===== src/rtl/eprisc_bus_decoder_pkg.sv =====
// eprisc_bus_pkg: FSM states, fault codes and width helper shared by the bus decoder files.
package eprisc_bus_pkg;
   typedef enum logic [1:0] {S_IDLE, S_WAIT, S_DONE} state_t;
   typedef enum logic [1:0] {
      FAULT_NONE     = 2'd0,
      FAULT_UNMAPPED = 2'd1,
      FAULT_TIMEOUT  = 2'd2
   } fault_t;
   function automatic int clog2_min1(input int v);
      return (v < 2) ? 1 : $clog2(v);
   endfunction
endpackage


===== src/rtl/eprisc_bus_decoder_if.sv =====
// eprisc_bus_decoder_if: core request, slave completion and fault-record signals of the decoder.
interface eprisc_bus_decoder_if #(
   parameter int CHANNELS   = 4,
   parameter int ADDR_WIDTH = 32,
   parameter int DATA_WIDTH = 32
);
   logic                           iAccess;
   logic                           iWrite;
   logic [ADDR_WIDTH-1:0]          iAddress;
   logic [CHANNELS-1:0]            iSlaveReady;
   logic [CHANNELS*DATA_WIDTH-1:0] iSlaveData;
   logic                           iFaultClear;
   logic [CHANNELS-1:0]            oSelect;
   logic                           oWrite;
   logic                           oReady;
   logic [DATA_WIDTH-1:0]          oData;
   logic                           oError;
   logic                           oFault;
   logic [1:0]                     oFaultCode;
   logic [ADDR_WIDTH-1:0]          oFaultAddress;
   modport master (
      output iAccess, iWrite, iAddress, iSlaveReady, iSlaveData, iFaultClear,
      input  oSelect, oWrite, oReady, oData, oError, oFault, oFaultCode, oFaultAddress
   );
   modport slave (
      input  iAccess, iWrite, iAddress, iSlaveReady, iSlaveData, iFaultClear,
      output oSelect, oWrite, oReady, oData, oError, oFault, oFaultCode, oFaultAddress
   );
endinterface


===== src/rtl/eprisc_bus_decoder_region_match.sv =====
// eprisc_region_match: combinational address-window matcher, lowest hitting index wins.
module eprisc_region_match
   import eprisc_bus_pkg::*;
#(
   parameter int CHANNELS   = 4,
   parameter int ADDR_WIDTH = 32,
   parameter logic [CHANNELS*ADDR_WIDTH-1:0] CH_BASE  = '0,
   parameter logic [CHANNELS*ADDR_WIDTH-1:0] CH_LIMIT = '0,
   localparam int IW = clog2_min1(CHANNELS)
) (
   input  logic [ADDR_WIDTH-1:0] addr,
   output logic                  hit,
   output logic [IW-1:0]         index
);
   // Scanning downwards lets the lowest matching window overwrite the rest.
   always_comb begin
      hit   = 1'b0;
      index = '0;
      for (int i = CHANNELS - 1; i >= 0; i--) begin
         if (addr >= CH_BASE[i*ADDR_WIDTH +: ADDR_WIDTH] && addr < CH_LIMIT[i*ADDR_WIDTH +: ADDR_WIDTH]) begin
            hit   = 1'b1;
            index = IW'(i);
         end
      end
   end
endmodule


===== src/rtl/eprisc_bus_decoder.sv =====
// eprisc_bus_decoder: windowed slave select with registered Access/Ready handshake,
// bus timeout and a sticky fault record.
module eprisc_bus_decoder
   import eprisc_bus_pkg::*;
#(
   parameter int CHANNELS   = 4,
   parameter int ADDR_WIDTH = 32,
   parameter int DATA_WIDTH = 32,
   parameter logic [CHANNELS*ADDR_WIDTH-1:0] CH_BASE  = {32'h0000_3000, 32'h0000_2000, 32'h0000_1000, 32'h0000_0000},
   parameter logic [CHANNELS*ADDR_WIDTH-1:0] CH_LIMIT = {32'h0080_0000, 32'h0000_3000, 32'h0000_2000, 32'h0000_1000},
   parameter int TIMEOUT    = 16
) (
   input logic                  iClock,
   input logic                  iReset,
   eprisc_bus_decoder_if.slave  bus
);
   localparam int IW = clog2_min1(CHANNELS);
   localparam int CW = clog2_min1(TIMEOUT + 1);

   state_t                state_q;
   logic [IW-1:0]         idx_q;
   logic [CW-1:0]         cnt_q;
   logic [ADDR_WIDTH-1:0] addr_q;
   logic [CHANNELS-1:0]   select_q;
   logic                  write_q;
   logic                  ready_q;
   logic [DATA_WIDTH-1:0] data_q;
   logic                  error_q;
   logic                  fault_q;
   fault_t                fcode_q;
   logic [ADDR_WIDTH-1:0] faddr_q;
   logic                  m_hit;
   logic [IW-1:0]         m_index;

   eprisc_region_match #(
      .CHANNELS  (CHANNELS),
      .ADDR_WIDTH(ADDR_WIDTH),
      .CH_BASE   (CH_BASE),
      .CH_LIMIT  (CH_LIMIT)
   ) u_match (
      .addr (bus.iAddress),
      .hit  (m_hit),
      .index(m_index)
   );

   // A fault raised later in this block overrides a same-cycle clear.
   always_ff @(posedge iClock) begin
      if (iReset) begin
         state_q  <= S_IDLE;
         idx_q    <= '0;
         cnt_q    <= '0;
         addr_q   <= '0;
         select_q <= '0;
         write_q  <= 1'b0;
         ready_q  <= 1'b0;
         data_q   <= '0;
         error_q  <= 1'b0;
         fault_q  <= 1'b0;
         fcode_q  <= FAULT_NONE;
         faddr_q  <= '0;
      end else begin
         if (bus.iFaultClear) begin
            fault_q <= 1'b0;
            fcode_q <= FAULT_NONE;
            faddr_q <= '0;
         end
         case (state_q)
            S_IDLE: if (bus.iAccess) begin
               addr_q  <= bus.iAddress;
               write_q <= bus.iWrite;
               idx_q   <= m_index;
               cnt_q   <= '0;
               if (m_hit) begin
                  state_q  <= S_WAIT;
                  select_q <= CHANNELS'(1) << m_index;
               end else begin
                  state_q <= S_DONE;
                  ready_q <= 1'b1;
                  data_q  <= '0;
                  error_q <= 1'b1;
                  fault_q <= 1'b1;
                  fcode_q <= FAULT_UNMAPPED;
                  faddr_q <= bus.iAddress;
               end
            end
            S_WAIT: if (!bus.iAccess) begin
               state_q  <= S_IDLE;
               select_q <= '0;
            end else if (bus.iSlaveReady[idx_q]) begin
               state_q  <= S_DONE;
               select_q <= '0;
               ready_q  <= 1'b1;
               data_q   <= bus.iSlaveData[int'(idx_q)*DATA_WIDTH +: DATA_WIDTH];
               error_q  <= 1'b0;
            end else if (TIMEOUT != 0 && cnt_q == CW'(TIMEOUT - 1)) begin
               state_q  <= S_DONE;
               select_q <= '0;
               ready_q  <= 1'b1;
               data_q   <= '0;
               error_q  <= 1'b1;
               fault_q  <= 1'b1;
               fcode_q  <= FAULT_TIMEOUT;
               faddr_q  <= addr_q;
            end else begin
               cnt_q <= cnt_q + CW'(1);
            end
            S_DONE: if (!bus.iAccess) begin
               state_q <= S_IDLE;
               ready_q <= 1'b0;
            end
            default: state_q <= S_IDLE;
         endcase
      end
   end

   assign bus.oSelect       = select_q;
   assign bus.oWrite        = write_q;
   assign bus.oReady        = ready_q;
   assign bus.oData         = data_q;
   assign bus.oError        = error_q;
   assign bus.oFault        = fault_q;
   assign bus.oFaultCode    = fcode_q;
   assign bus.oFaultAddress = faddr_q;
endmodule

===== src/flat_wrapper.sv =====
// flat-port wrapper written by rule: the top's interface ports become plain ports
module eprisc_bus_decoder_flat import eprisc_bus_pkg::*;
#(
   parameter int CHANNELS   = 4,
   parameter int ADDR_WIDTH = 32,
   parameter int DATA_WIDTH = 32,
   parameter logic [CHANNELS*ADDR_WIDTH-1:0] CH_BASE  = {32'h0000_3000, 32'h0000_2000, 32'h0000_1000, 32'h0000_0000},
   parameter logic [CHANNELS*ADDR_WIDTH-1:0] CH_LIMIT = {32'h0080_0000, 32'h0000_3000, 32'h0000_2000, 32'h0000_1000},
   parameter int TIMEOUT    = 16
)
  (iClock, iReset, bus_iAccess, bus_iWrite, bus_iAddress, bus_iSlaveReady, bus_iSlaveData, bus_iFaultClear, bus_oSelect, bus_oWrite, bus_oReady, bus_oData, bus_oError, bus_oFault, bus_oFaultCode, bus_oFaultAddress);
  eprisc_bus_decoder_if #(.CHANNELS(CHANNELS), .ADDR_WIDTH(ADDR_WIDTH), .DATA_WIDTH(DATA_WIDTH)) bus_i ();
  input logic iClock;
  input logic iReset;
  input wire logic [$bits(bus_i.iAccess)-1:0] bus_iAccess;
  input wire logic [$bits(bus_i.iWrite)-1:0] bus_iWrite;
  input wire logic [$bits(bus_i.iAddress)-1:0] bus_iAddress;
  input wire logic [$bits(bus_i.iSlaveReady)-1:0] bus_iSlaveReady;
  input wire logic [$bits(bus_i.iSlaveData)-1:0] bus_iSlaveData;
  input wire logic [$bits(bus_i.iFaultClear)-1:0] bus_iFaultClear;
  output wire logic [$bits(bus_i.oSelect)-1:0] bus_oSelect;
  output wire logic [$bits(bus_i.oWrite)-1:0] bus_oWrite;
  output wire logic [$bits(bus_i.oReady)-1:0] bus_oReady;
  output wire logic [$bits(bus_i.oData)-1:0] bus_oData;
  output wire logic [$bits(bus_i.oError)-1:0] bus_oError;
  output wire logic [$bits(bus_i.oFault)-1:0] bus_oFault;
  output wire logic [$bits(bus_i.oFaultCode)-1:0] bus_oFaultCode;
  output wire logic [$bits(bus_i.oFaultAddress)-1:0] bus_oFaultAddress;
  assign bus_i.iAccess = bus_iAccess;
  assign bus_i.iWrite = bus_iWrite;
  assign bus_i.iAddress = bus_iAddress;
  assign bus_i.iSlaveReady = bus_iSlaveReady;
  assign bus_i.iSlaveData = bus_iSlaveData;
  assign bus_i.iFaultClear = bus_iFaultClear;
  assign bus_oSelect = bus_i.oSelect;
  assign bus_oWrite = bus_i.oWrite;
  assign bus_oReady = bus_i.oReady;
  assign bus_oData = bus_i.oData;
  assign bus_oError = bus_i.oError;
  assign bus_oFault = bus_i.oFault;
  assign bus_oFaultCode = bus_i.oFaultCode;
  assign bus_oFaultAddress = bus_i.oFaultAddress;
  eprisc_bus_decoder #(.CHANNELS(CHANNELS), .ADDR_WIDTH(ADDR_WIDTH), .DATA_WIDTH(DATA_WIDTH), .CH_BASE(CH_BASE), .CH_LIMIT(CH_LIMIT), .TIMEOUT(TIMEOUT)) u_core (.iClock(iClock), .iReset(iReset), .bus(bus_i));
endmodule

===== config.mk =====
export PLATFORM = asap7
export DESIGN_NAME = eprisc_bus_decoder_flat
export DESIGN_NICKNAME = d
export VERILOG_FILES = /design/src/rtl/eprisc_bus_decoder_pkg.sv /design/src/rtl/eprisc_bus_decoder_if.sv /design/src/rtl/eprisc_bus_decoder_region_match.sv /design/src/rtl/eprisc_bus_decoder.sv /design/src/flat_wrapper.sv
export SDC_FILE = /design/constraint.sdc
export NUM_CORES = 1
export LEC_CHECK = 0
export BUFFER_PORTS_ARGS = -buffer_cell BUFx3_ASAP7_75t_R
export CORE_MARGIN = 1
export CORE_UTILIZATION = 40
export CORNER = TC
export DETAILED_ROUTE_END_ITERATION = 8
export PLACE_DENSITY = 0.65
export SYNTH_ARGS = -nofsm -noshare
export SYNTH_HDL_FRONTEND = slang
export SYNTH_SLANG_ARGS = --single-unit

===== constraint.sdc =====
# times in ps, capacitances in fF
create_clock -name iClock -period 340 [get_ports iClock]
set_input_delay 0 -clock iClock [delete_from_list [all_inputs] [get_ports iClock]]
set_output_delay 0 -clock iClock [all_outputs]
set_load 1 [all_outputs]

After elaboration in Yosys (flattened, before gate mapping)
Index checks and enable logic that the tools add are counted.
{"block": "classes", "n_addsub": 1, "magnitude_cmp": 8, "n_eq_ne": 12, "shift": 2, "n_mux": 65, "n_reduce_logical": 12}
{"op": "$mux 32", "n": 11}
{"op": "$pmux 32 s2", "n": 2}
{"op": "$shiftx 128x8->32", "n": 1}
{"op": "$ge 32x14->1 const B", "n": 2}
{"op": "$lt 32x14->1 const B", "n": 2}
{"op": "$ge 32x13->1 const B", "n": 1}
{"op": "$lt 32x13->1 const B", "n": 1}
{"op": "$lt 32x24->1 const B", "n": 1}
{"op": "$mux 2", "n": 16}
{"op": "$mux 4", "n": 5}
{"op": "$mux 5", "n": 4}
{"op": "$mux 1", "n": 19}
{"op": "$ne 2x2->1 const B", "n": 6}
{"op": "$pmux 5 s2", "n": 1}
{"op": "$reduce_and 5->1", "n": 2}
{"op": "$pmux 4 s2", "n": 1}
{"op": "$pmux 2 s3", "n": 1}
{"op": "$reduce_and 6->1", "n": 1}
{"op": "$add 5x1->5 const B", "n": 1}
{"op": "$eq 5x4->1 const B", "n": 1}
{"op": "$ne 4x2->1 const B", "n": 1}
{"op": "$pmux 1 s2", "n": 2}
{"op": "$pmux 2 s2", "n": 1}
{"op": "$reduce_and 4->1", "n": 1}
{"op": "other kinds (14)", "n": 16}
{"block": "totals", "reg_bits": 115, "wordCells": 112}

Depth between registers and ports, before layout
Gate-level depths: netlist of run 1.
{"block": "logic_depth", "depth_word": 10, "mapped_depth": 7, "ltp_nobuf": 5}

Cells and area by module
Synthesis of run 1 repeated with hierarchy kept, for this count alone.
{"block": "unflattened", "cells_unflattened": 887, "area_unflattened_um2": 102.147}
{"mod": "eprisc_bus_decoder", "n_inst": 1, "cells_per_inst": 879, "area_per_inst_um2": 101.287, "seq_area_each_um2": 33.534}
{"mod": "eprisc_region_match", "n_inst": 1, "cells_per_inst": 8, "area_per_inst_um2": 0.860, "seq_area_each_um2": 0.000}

Worst setup path after synthesis of run 1
OpenSTA, ideal clock, no wires.
{"block": "synth_timing", "path_type": "register to register", "from": "register u_core.cnt_q[0]", "to": "register u_core.faddr_q[16], in the netlist u_core.bus.oFaultAddress[16]", "setup_time_ps": 21.5, "arrival_ps": 270.4, "required_time_ps": 318.5, "setup_slack_ps": 48.1, "path_stages_with_launch": 7, "path_buffers": 1, "synth_period_minus_slack_ps": 291.9, "cell_sequence": "DFFHQNx1 > OR4x1 > OR3x1 > AO211x2 > BUFx3 > OA211x2 > AOI21x1"}
{"block": "synth_between", "elab_chain_cells": 5}
{"element": "start: declaration", "line": "eprisc_bus_decoder.sv:22", "rtl": "logic [CW-1:0] cnt_q;"}
{"element": "start signal: assignment", "line": "eprisc_bus_decoder.sv:105", "rtl": "cnt_q <= cnt_q + CW'(1);"}
{"element": "$eq 5x4->1", "line": "eprisc_bus_decoder.sv:95", "rtl": "end else if (TIMEOUT != 0 && cnt_q == CW'(TIMEOUT - 1)) begin"}
{"element": "$mux 32", "line": "eprisc_bus_decoder.sv:95"}
{"element": "$mux 32", "line": "eprisc_bus_decoder.sv:89", "rtl": "end else if (bus.iSlaveReady[idx_q]) begin"}
{"element": "$mux 32", "line": "eprisc_bus_decoder.sv:86", "rtl": "S_WAIT: if (!bus.iAccess) begin"}
{"element": "$pmux 32 s2", "line": "eprisc_bus_decoder.sv:67", "rtl": "case (state_q)"}
{"element": "end signal: assignment", "line": "eprisc_bus_decoder.sv:83", "rtl": "faddr_q <= bus.iAddress;"}
{"element": "end signal: assignment", "line": "eprisc_bus_decoder.sv:103", "rtl": "faddr_q <= addr_q;"}
{"element": "end: declaration", "line": "eprisc_bus_decoder.sv:31", "rtl": "logic [ADDR_WIDTH-1:0] faddr_q;"}
No other way between the ends.
A chain may end at the register's enable or synchronous reset.

Worst setup path in the final report of run 1
{"block": "layout_timing", "from": "register u_core.cnt_q[3]", "to": "register u_core.fault_q, in the netlist u_core.bus.oFault"}
{"block": "layout_between", "elab_chain_cells": 5}
{"element": "$eq 5x4->1", "line": "eprisc_bus_decoder.sv:95"}
{"element": "$mux 1", "line": "eprisc_bus_decoder.sv:95"}
{"element": "$mux 1", "line": "eprisc_bus_decoder.sv:89"}
{"element": "$mux 1", "line": "eprisc_bus_decoder.sv:86"}
{"element": "$pmux 1 s2", "line": "eprisc_bus_decoder.sv:67"}
{"element": "end signal: assignment", "line": "eprisc_bus_decoder.sv:63", "rtl": "fault_q <= 1'b0;"}
{"element": "end signal: assignment", "line": "eprisc_bus_decoder.sv:81", "rtl": "fault_q <= 1'b1;"}
{"element": "end signal: assignment", "line": "eprisc_bus_decoder.sv:101", "rtl": "fault_q <= 1'b1;"}
{"element": "end: declaration", "line": "eprisc_bus_decoder.sv:29", "rtl": "logic fault_q;"}
No other way between the ends.

==> results of run 1 <==
[critical path, delay by kind of cell, from the launching register on]
family	cells	cell delay [ps]
compound gates	2	128
simple gates	3	110
flops	1	64
[path summary, 6_finish.rpt]
path                                                          end  slack, ps  cells after the start
worst max register to register       u_core.bus.oFault$_SDFF_PP0_         18                      5
worst min-delay path            u_core.bus.oData[28]$_SDFFE_PP0P_          3                      5
worst min register to register     u_core.bus.oError$_SDFFE_PP0P_         61                      1
worst max-delay path                 u_core.bus.oFault$_SDFF_PP0_         18                      5
[state kept, by name, indices dropped and copies added, names as in the netlist]
signal	flops
u_core.addr_q	32
u_core.bus.oData	32
u_core.bus.oError	1
u_core.bus.oFault	1
u_core.bus.oFaultAddress	32
u_core.bus.oFaultCode	2
u_core.bus.oReady	1
u_core.bus.oSelect	4
u_core.bus.oWrite	1
u_core.cnt_q	5
u_core.idx_q	2
u_core.state_q	2
[kinds of logic after synthesis]
group	after synthesis	synth area share, %
DFF	115	32.8
and+or+nand+nor	270	23.8
buffers and inverters	192	10.8
AOI/OAI and AO/OA	306	32.6
[area by class of cell]
type	instances	share of cell area, %
inverter	117	3.54
clock inverter	13	1.10
sequential	115	23.1
tap	116	2.33
timing repair buffer	488	27.4
clock buffer	19	2.92
multi-input combinational	576	39.6
[layer usage]
metal / wire length (µm) / track usage (%)
M2: 1060 / 23.1
M4: 399 / 6.26
M6: 0 / 0
M7: 0 / 0
M5: 90 / 2.62
M3: 1290 / 19.8
[report_power, final]
group / switching [mW] / internal, mW / leakage [nW] / total, mW
Clock: 0.210 / 0.289 / 8.23 / 0.499
Sequential: 0.0122 / 0.423 / 25.7 / 0.435
Combinational: 0.108 / 0.158 / 112 / 0.266
Total: 0.330 / 0.870 / 146 / 1.20
[stage by stage]
step | utilization [%] | instance area [µm²] | total power [mW] | cells
6_report | 58.2 | 145 | 1.20 | 1444
5_1_grt | 58.2 | 145 | 1.23 | 1444
4_1_cts | 57.1 | 142 | 1.19 | 1404
3_5_place_dp | 49.4 | 123 | 0.665 | 1190
3_3_place_gp | 49.4 | 123 | 0.664 | 1190
2_1_floorplan | - | 102 | 0.596 | 883
[synthesized netlist by cell type, drive strengths merged]
cell,n
OR3,55
AO21,69
AOI21,30
OA33,2
AO221,1
OR4,32
OAI21,9
BUF,75
OR2,47
OA21,75
AO211,3
OA211,95
AO22,1
NOR2,12
INV,117
AND4,1
DFFHQN,115
AND3,7
AND5,1
NAND2,35
AO32,16
AOI211,3
OAI22,2
AND2,76
OR5,4
==> results.md, run 1 <==
* Most common cell after layout, fill and taps aside: BUFx3
* Number of post-CTS setup repair buffers at 0
* Largest cells by area after synthesis: DFFHQNx1 (33%), OA211x2 (11%), OA21x2 (7.5%), AND2x2 (6.5%), AO21x1 (5.9%)
* Gpl congestion at 0.556
* CP arrival at 388 ps
* Register area at 33.5 µm²
* Core Area at 249 µm²
* Syn Area/Cell at 0.116 µm²
* Status: complete, no violations
* Dominant cell type by area after synthesis: DFFHQNx1
* Worst-path cell chain: OR4x1 > OR3x1 > AO211x2 > OA211x2 > NOR2x1
* Number of max-cap violations at 0
* CP endpoint kind: register
* Clock Sinks at 115
* # fillers at 1,377
* Yosys warning total at 1
* Root Buffer: BUFx4
* Reg clk slew, reported paths at 16 ps
* Largest stage delay on the critical path at 66 ps
* Post-synthesis cell type count at 31
* Nets at 1,484
* Pwr dens at 8260 nW/µm²
* #FFs+latches synth at 115
* Initial core utilization at 41.0%
* CP max stage cell: OA211x2
* WS Path Type: register to register
* Slew Limit Fails at 0
* TritonRoute pass-1 iters at 4
* ANT cells at 0
* Die footprint at 323 µm²
* Drt first-iter violations at 197
* Mapped Cells at 883
* WL final at 2.84 mm
* Commonest cells after routing, fill and taps aside: BUFx3 (261), BUFx2 (222), INVx1 (115)
* DP HPWL at 1.85 mm
* Crit path required time at 406 ps
* Post-synth top area share at 32.8%
* PortBufs at 242
* Fin Hold WS at 3.02 ps
* Max FO, Critical Path at 28
* Worst r2r src: u_core.cnt_q[3]$_SDFFE_PP0P_
* Vias per inst at 6.66
* Avg WL per Cell at 1.97 µm
* Hold_buf cts at 182
* Vias in the first global route at 9,197
* Skew-Pair Late Insertion Delay at 83 ps
* First-pass GRT wire length at 4.48 mm
* Antenna Nets Post-Route at 0
* GR Util All Layers at 10.5%
* Max Fclk at 3.11 GHz
* Via count at 9,623
* Sum Neg Setup Slack at 0 ps
* Unrepaired setup endpoints after global routing: no
* H-tree levels at 4
* Die W at 18.0 µm
* CP Launch Type: register
* Final setup margin at 18.0 ps
* DR DRC count at 0
* HP Start: bus_iSlaveData[124]
* Crit path launch: u_core.cnt_q[3]$_SDFFE_PP0P_
* Setup violators final at 0
* Io pins at 243
* Layout area overhead at 42.1%
* CTS buffer count at 17
* Proportion of layout cells with a drive suffix above 1 at 62.0%
* Fin crit share at 94.7%
* Fin. Hold Viols at 0
* Largest net degree at the start of global routing at 65
* Leakage power at 146 nW
* Seq/Total Area, Yosys at 32.8%
* Worst-margin pin slew at 190 ps
* Multi-input gate area at 57.6 µm²
* Slew HR at 40.6%
* Clk_skew at 4.89 ps
* Cts repair resizes at 0
* Hold Crit Class: input pin to register
* CTS max path bufs at 2
* Post-Syn Area at 102 µm²
* GRT overflow at 0
* Dpl ws at 19.9 ps
* Rows at 58
* Die Y at 18.0 µm
* Minimum clock period at 322 ps
* Mapped Nets at 1,052
* CTS tree: done
* Highest ir drop seen on vdd at 0.00530 V
Power figures use the tool's default switching activity.
==> run 2, diff against run 1 <==
CELL_PAD_IN_SITES_DETAIL_PLACEMENT = 1   (was default)
CELL_PAD_IN_SITES_GLOBAL_PLACEMENT = 2   (was default)
CORE_UTILIZATION = 32   (was 40)
PLACE_DENSITY = default   (was 0.65)
PLACE_DENSITY_LB_ADDON = 0.1   (was default)
clock period = 360 ps   (was 340 ps; I/O delays follow)
==> run 2 against run 1 <==
Fmax is 0.89% higher. Power is 10% lower. Utilization is 12 points lower. Register-to-register slack better by 23 ps. Cell area is 1.0% lower. Largest power group unchanged.
==> results.md, run 2 (synthesis gave the netlist of run 1 again) <==
* Status: complete, no violations
* Total chip power at 1.08 mW
* WS Path Type: register to register
* Clk_skew at 4.61 ps
* Post-Place Cell Area at 124 µm²
* Highest ir drop seen on vdd at 0.00305 V
* ANT cells at 0
* WL final at 3.20 mm
* Minimum clock period at 319 ps
* Slew HR at 54.7%
* Fin crit share at 88.6%
* Clock Sinks at 115
* Worst-case reg-to-reg path depth at 6
* Commonest cells after routing, fill and taps aside: BUFx3 (262), BUFx2 (212), INVx1 (115)
* DP HPWL at 2.13 mm
* Final instance area at 144 µm²
* CTS max path bufs at 2
* Core Area at 313 µm²
* DR WL M3 at 1.44 mm
* Worst-margin pin slew at 145 ps
* Gpl congestion at 0.545
* Reg clk slew, reported paths at 14 ps
* CP Depth at 6
* Setup violators final at 0
* Largest net degree at the start of global routing at 46
* Antenna Nets Post-Route at 0
* Crit path buffers/inverters at 1
* CTS buffer count at 17
* Skew-Pair Late Insertion Delay at 83 ps
* Largest stage delay on the critical path at 67 ps
* Nets at 1,472
* TritonRoute pass-1 iters at 4
* CP Launch Type: register
* Wire length on M4 at 346 µm
* RR Endpoint: u_core.bus.oFaultAddress[6]$_SDFF_PP0_
* Worst-path cell chain: OR4x1 > OR3x1 > AO211x2 > BUFx3 > OA211x2 > AOI21x1
* Hold Crit Class: input pin to register
* PortBufs at 242
* Utilization after layout at 46.0%
* Max FO, Critical Path at 12
* Vias in the first global route at 9,468
* GR Util All Layers at 9.89%
* FF-to-FF setup slack at 41 ps
* Io pins at 243
* Leakage power at 144 nW
* Unrepaired setup endpoints after global routing: no
* Drt first-iter violations at 194
* Crit path launch: u_core.cnt_q[0]$_SDFFE_PP0P_
* Avg WL per Cell at 2.21 µm
* WL M2 at 1.27 mm
* Setup crit end: u_core.bus.oFaultAddress[6]$_SDFF_PP0_
* Sum Neg Setup Slack at 0 ps
* Die Y at 19.9 µm
* First-pass GRT wire length at 4.92 mm
* Die footprint at 395 µm²
* CP endpoint kind: register
* Rows at 65
* Die W at 19.9 µm
* DR DRC count at 0
* Layout area overhead at 40.6%
* Root Buffer: BUFx4
* Number of max-cap violations at 0
* Proportion of layout cells with a drive suffix above 1 at 61.5%
* CTS tree: done
* Worst r2r src: u_core.cnt_q[0]$_SDFFE_PP0P_
* Via count at 9,542
* H-tree levels at 4
* Pwr dens at 7500 nW/µm²
* Crit path required time at 424 ps
* Fin. Hold Viols at 0
* Vias per inst at 6.61
* Max Fclk at 3.13 GHz
* Family with the most delay on the worst path: simple AND/OR/NAND/NOR gates
* Slew Limit Fails at 0
* Cts repair resizes at 0
* GRT overflow at 0
* Initial core utilization at 32.7%
* Most common cell after layout, fill and taps aside: BUFx3
* CP arrival at 383 ps
* CP max stage cell: DFFHQNx1
## run 2: worst min path at each step
| stage | end | slack, ps | from | cells after the start |
|---|---|---|---|---|
| finish | u_core.bus.oSelect[1]$_SDFFE_PP0P_ | 4 | bus_iAddress[12] | 6 |
| global route | u_core.bus.oData[23]$_SDFFE_PP0P_ | 0.08 | bus_iSlaveData[87] | 5 |
| CTS | u_core.addr_q[19]$_SDFFE_PP0P_ | 0.00004 | bus_iAddress[19] | 5 |
| detailed placement | u_core.state_q[1]$_SDFFE_PP0P_ | 25 | iReset | 2 |
| global placement | u_core.state_q[1]$_SDFFE_PP0P_ | 25 | iReset | 2 |
| floorplan | u_core.bus.oSelect[0]$_SDFFE_PP0P_ | 17 | bus_iAddress[13] | 2 |
## run 2: layer usage
layer / global-route usage, % / vias to the layer above
M1: - / 3898
M2: 20.7 / 5081
M3: 18.6 / 436
M4: 5.86 / 125
M5: 3.46 / 2
M6: 0 / 0
M7: 0 / -
## run 2: tightest hold or removal path: cells and delay by family
family	cells	cell delay, ps
buf+inv	3	57
simple gates	2	35
compound gates	1	8
## run 2: cell type report
class	count	area, µm²
Clock inverter	2	0.146
Fill cell	2249	169
Tap cell	130	3.79
Multi-Input combinational cell	576	57.6
Clock buffer	27	4.71
Sequential cell	115	33.5
Timing Repair Buffer	476	38.8
Inverter	117	5.15
## run 2: stage by stage
step / cells / hold WS (ps) / setup WS, ps
finish: 1443 / 3.96 / 40.9
global route: 1443 / 0.0815 / 30.6
CTS: 1416 / 0.0000416 / 41.7
detailed placement: 1204 / 25.5 / 46.2
global placement: 1204 / 24.7 / 48.9
floorplan: 883 / 17.0 / 68.1
## run 2: what timing repair did
action	4_1_cts	5_1_grt
hold endpoints to repair	114	22
hold buffers	183	27
setup buffers	0	0
endpoints found under the setup margin	0	0
## run 2: power breakdown
group | switching (mW) | internal (mW)
Sequential | 0.0116 | 0.400
Clock | 0.156 | 0.261
Combinational | 0.102 | 0.146
Total | 0.270 | 0.808
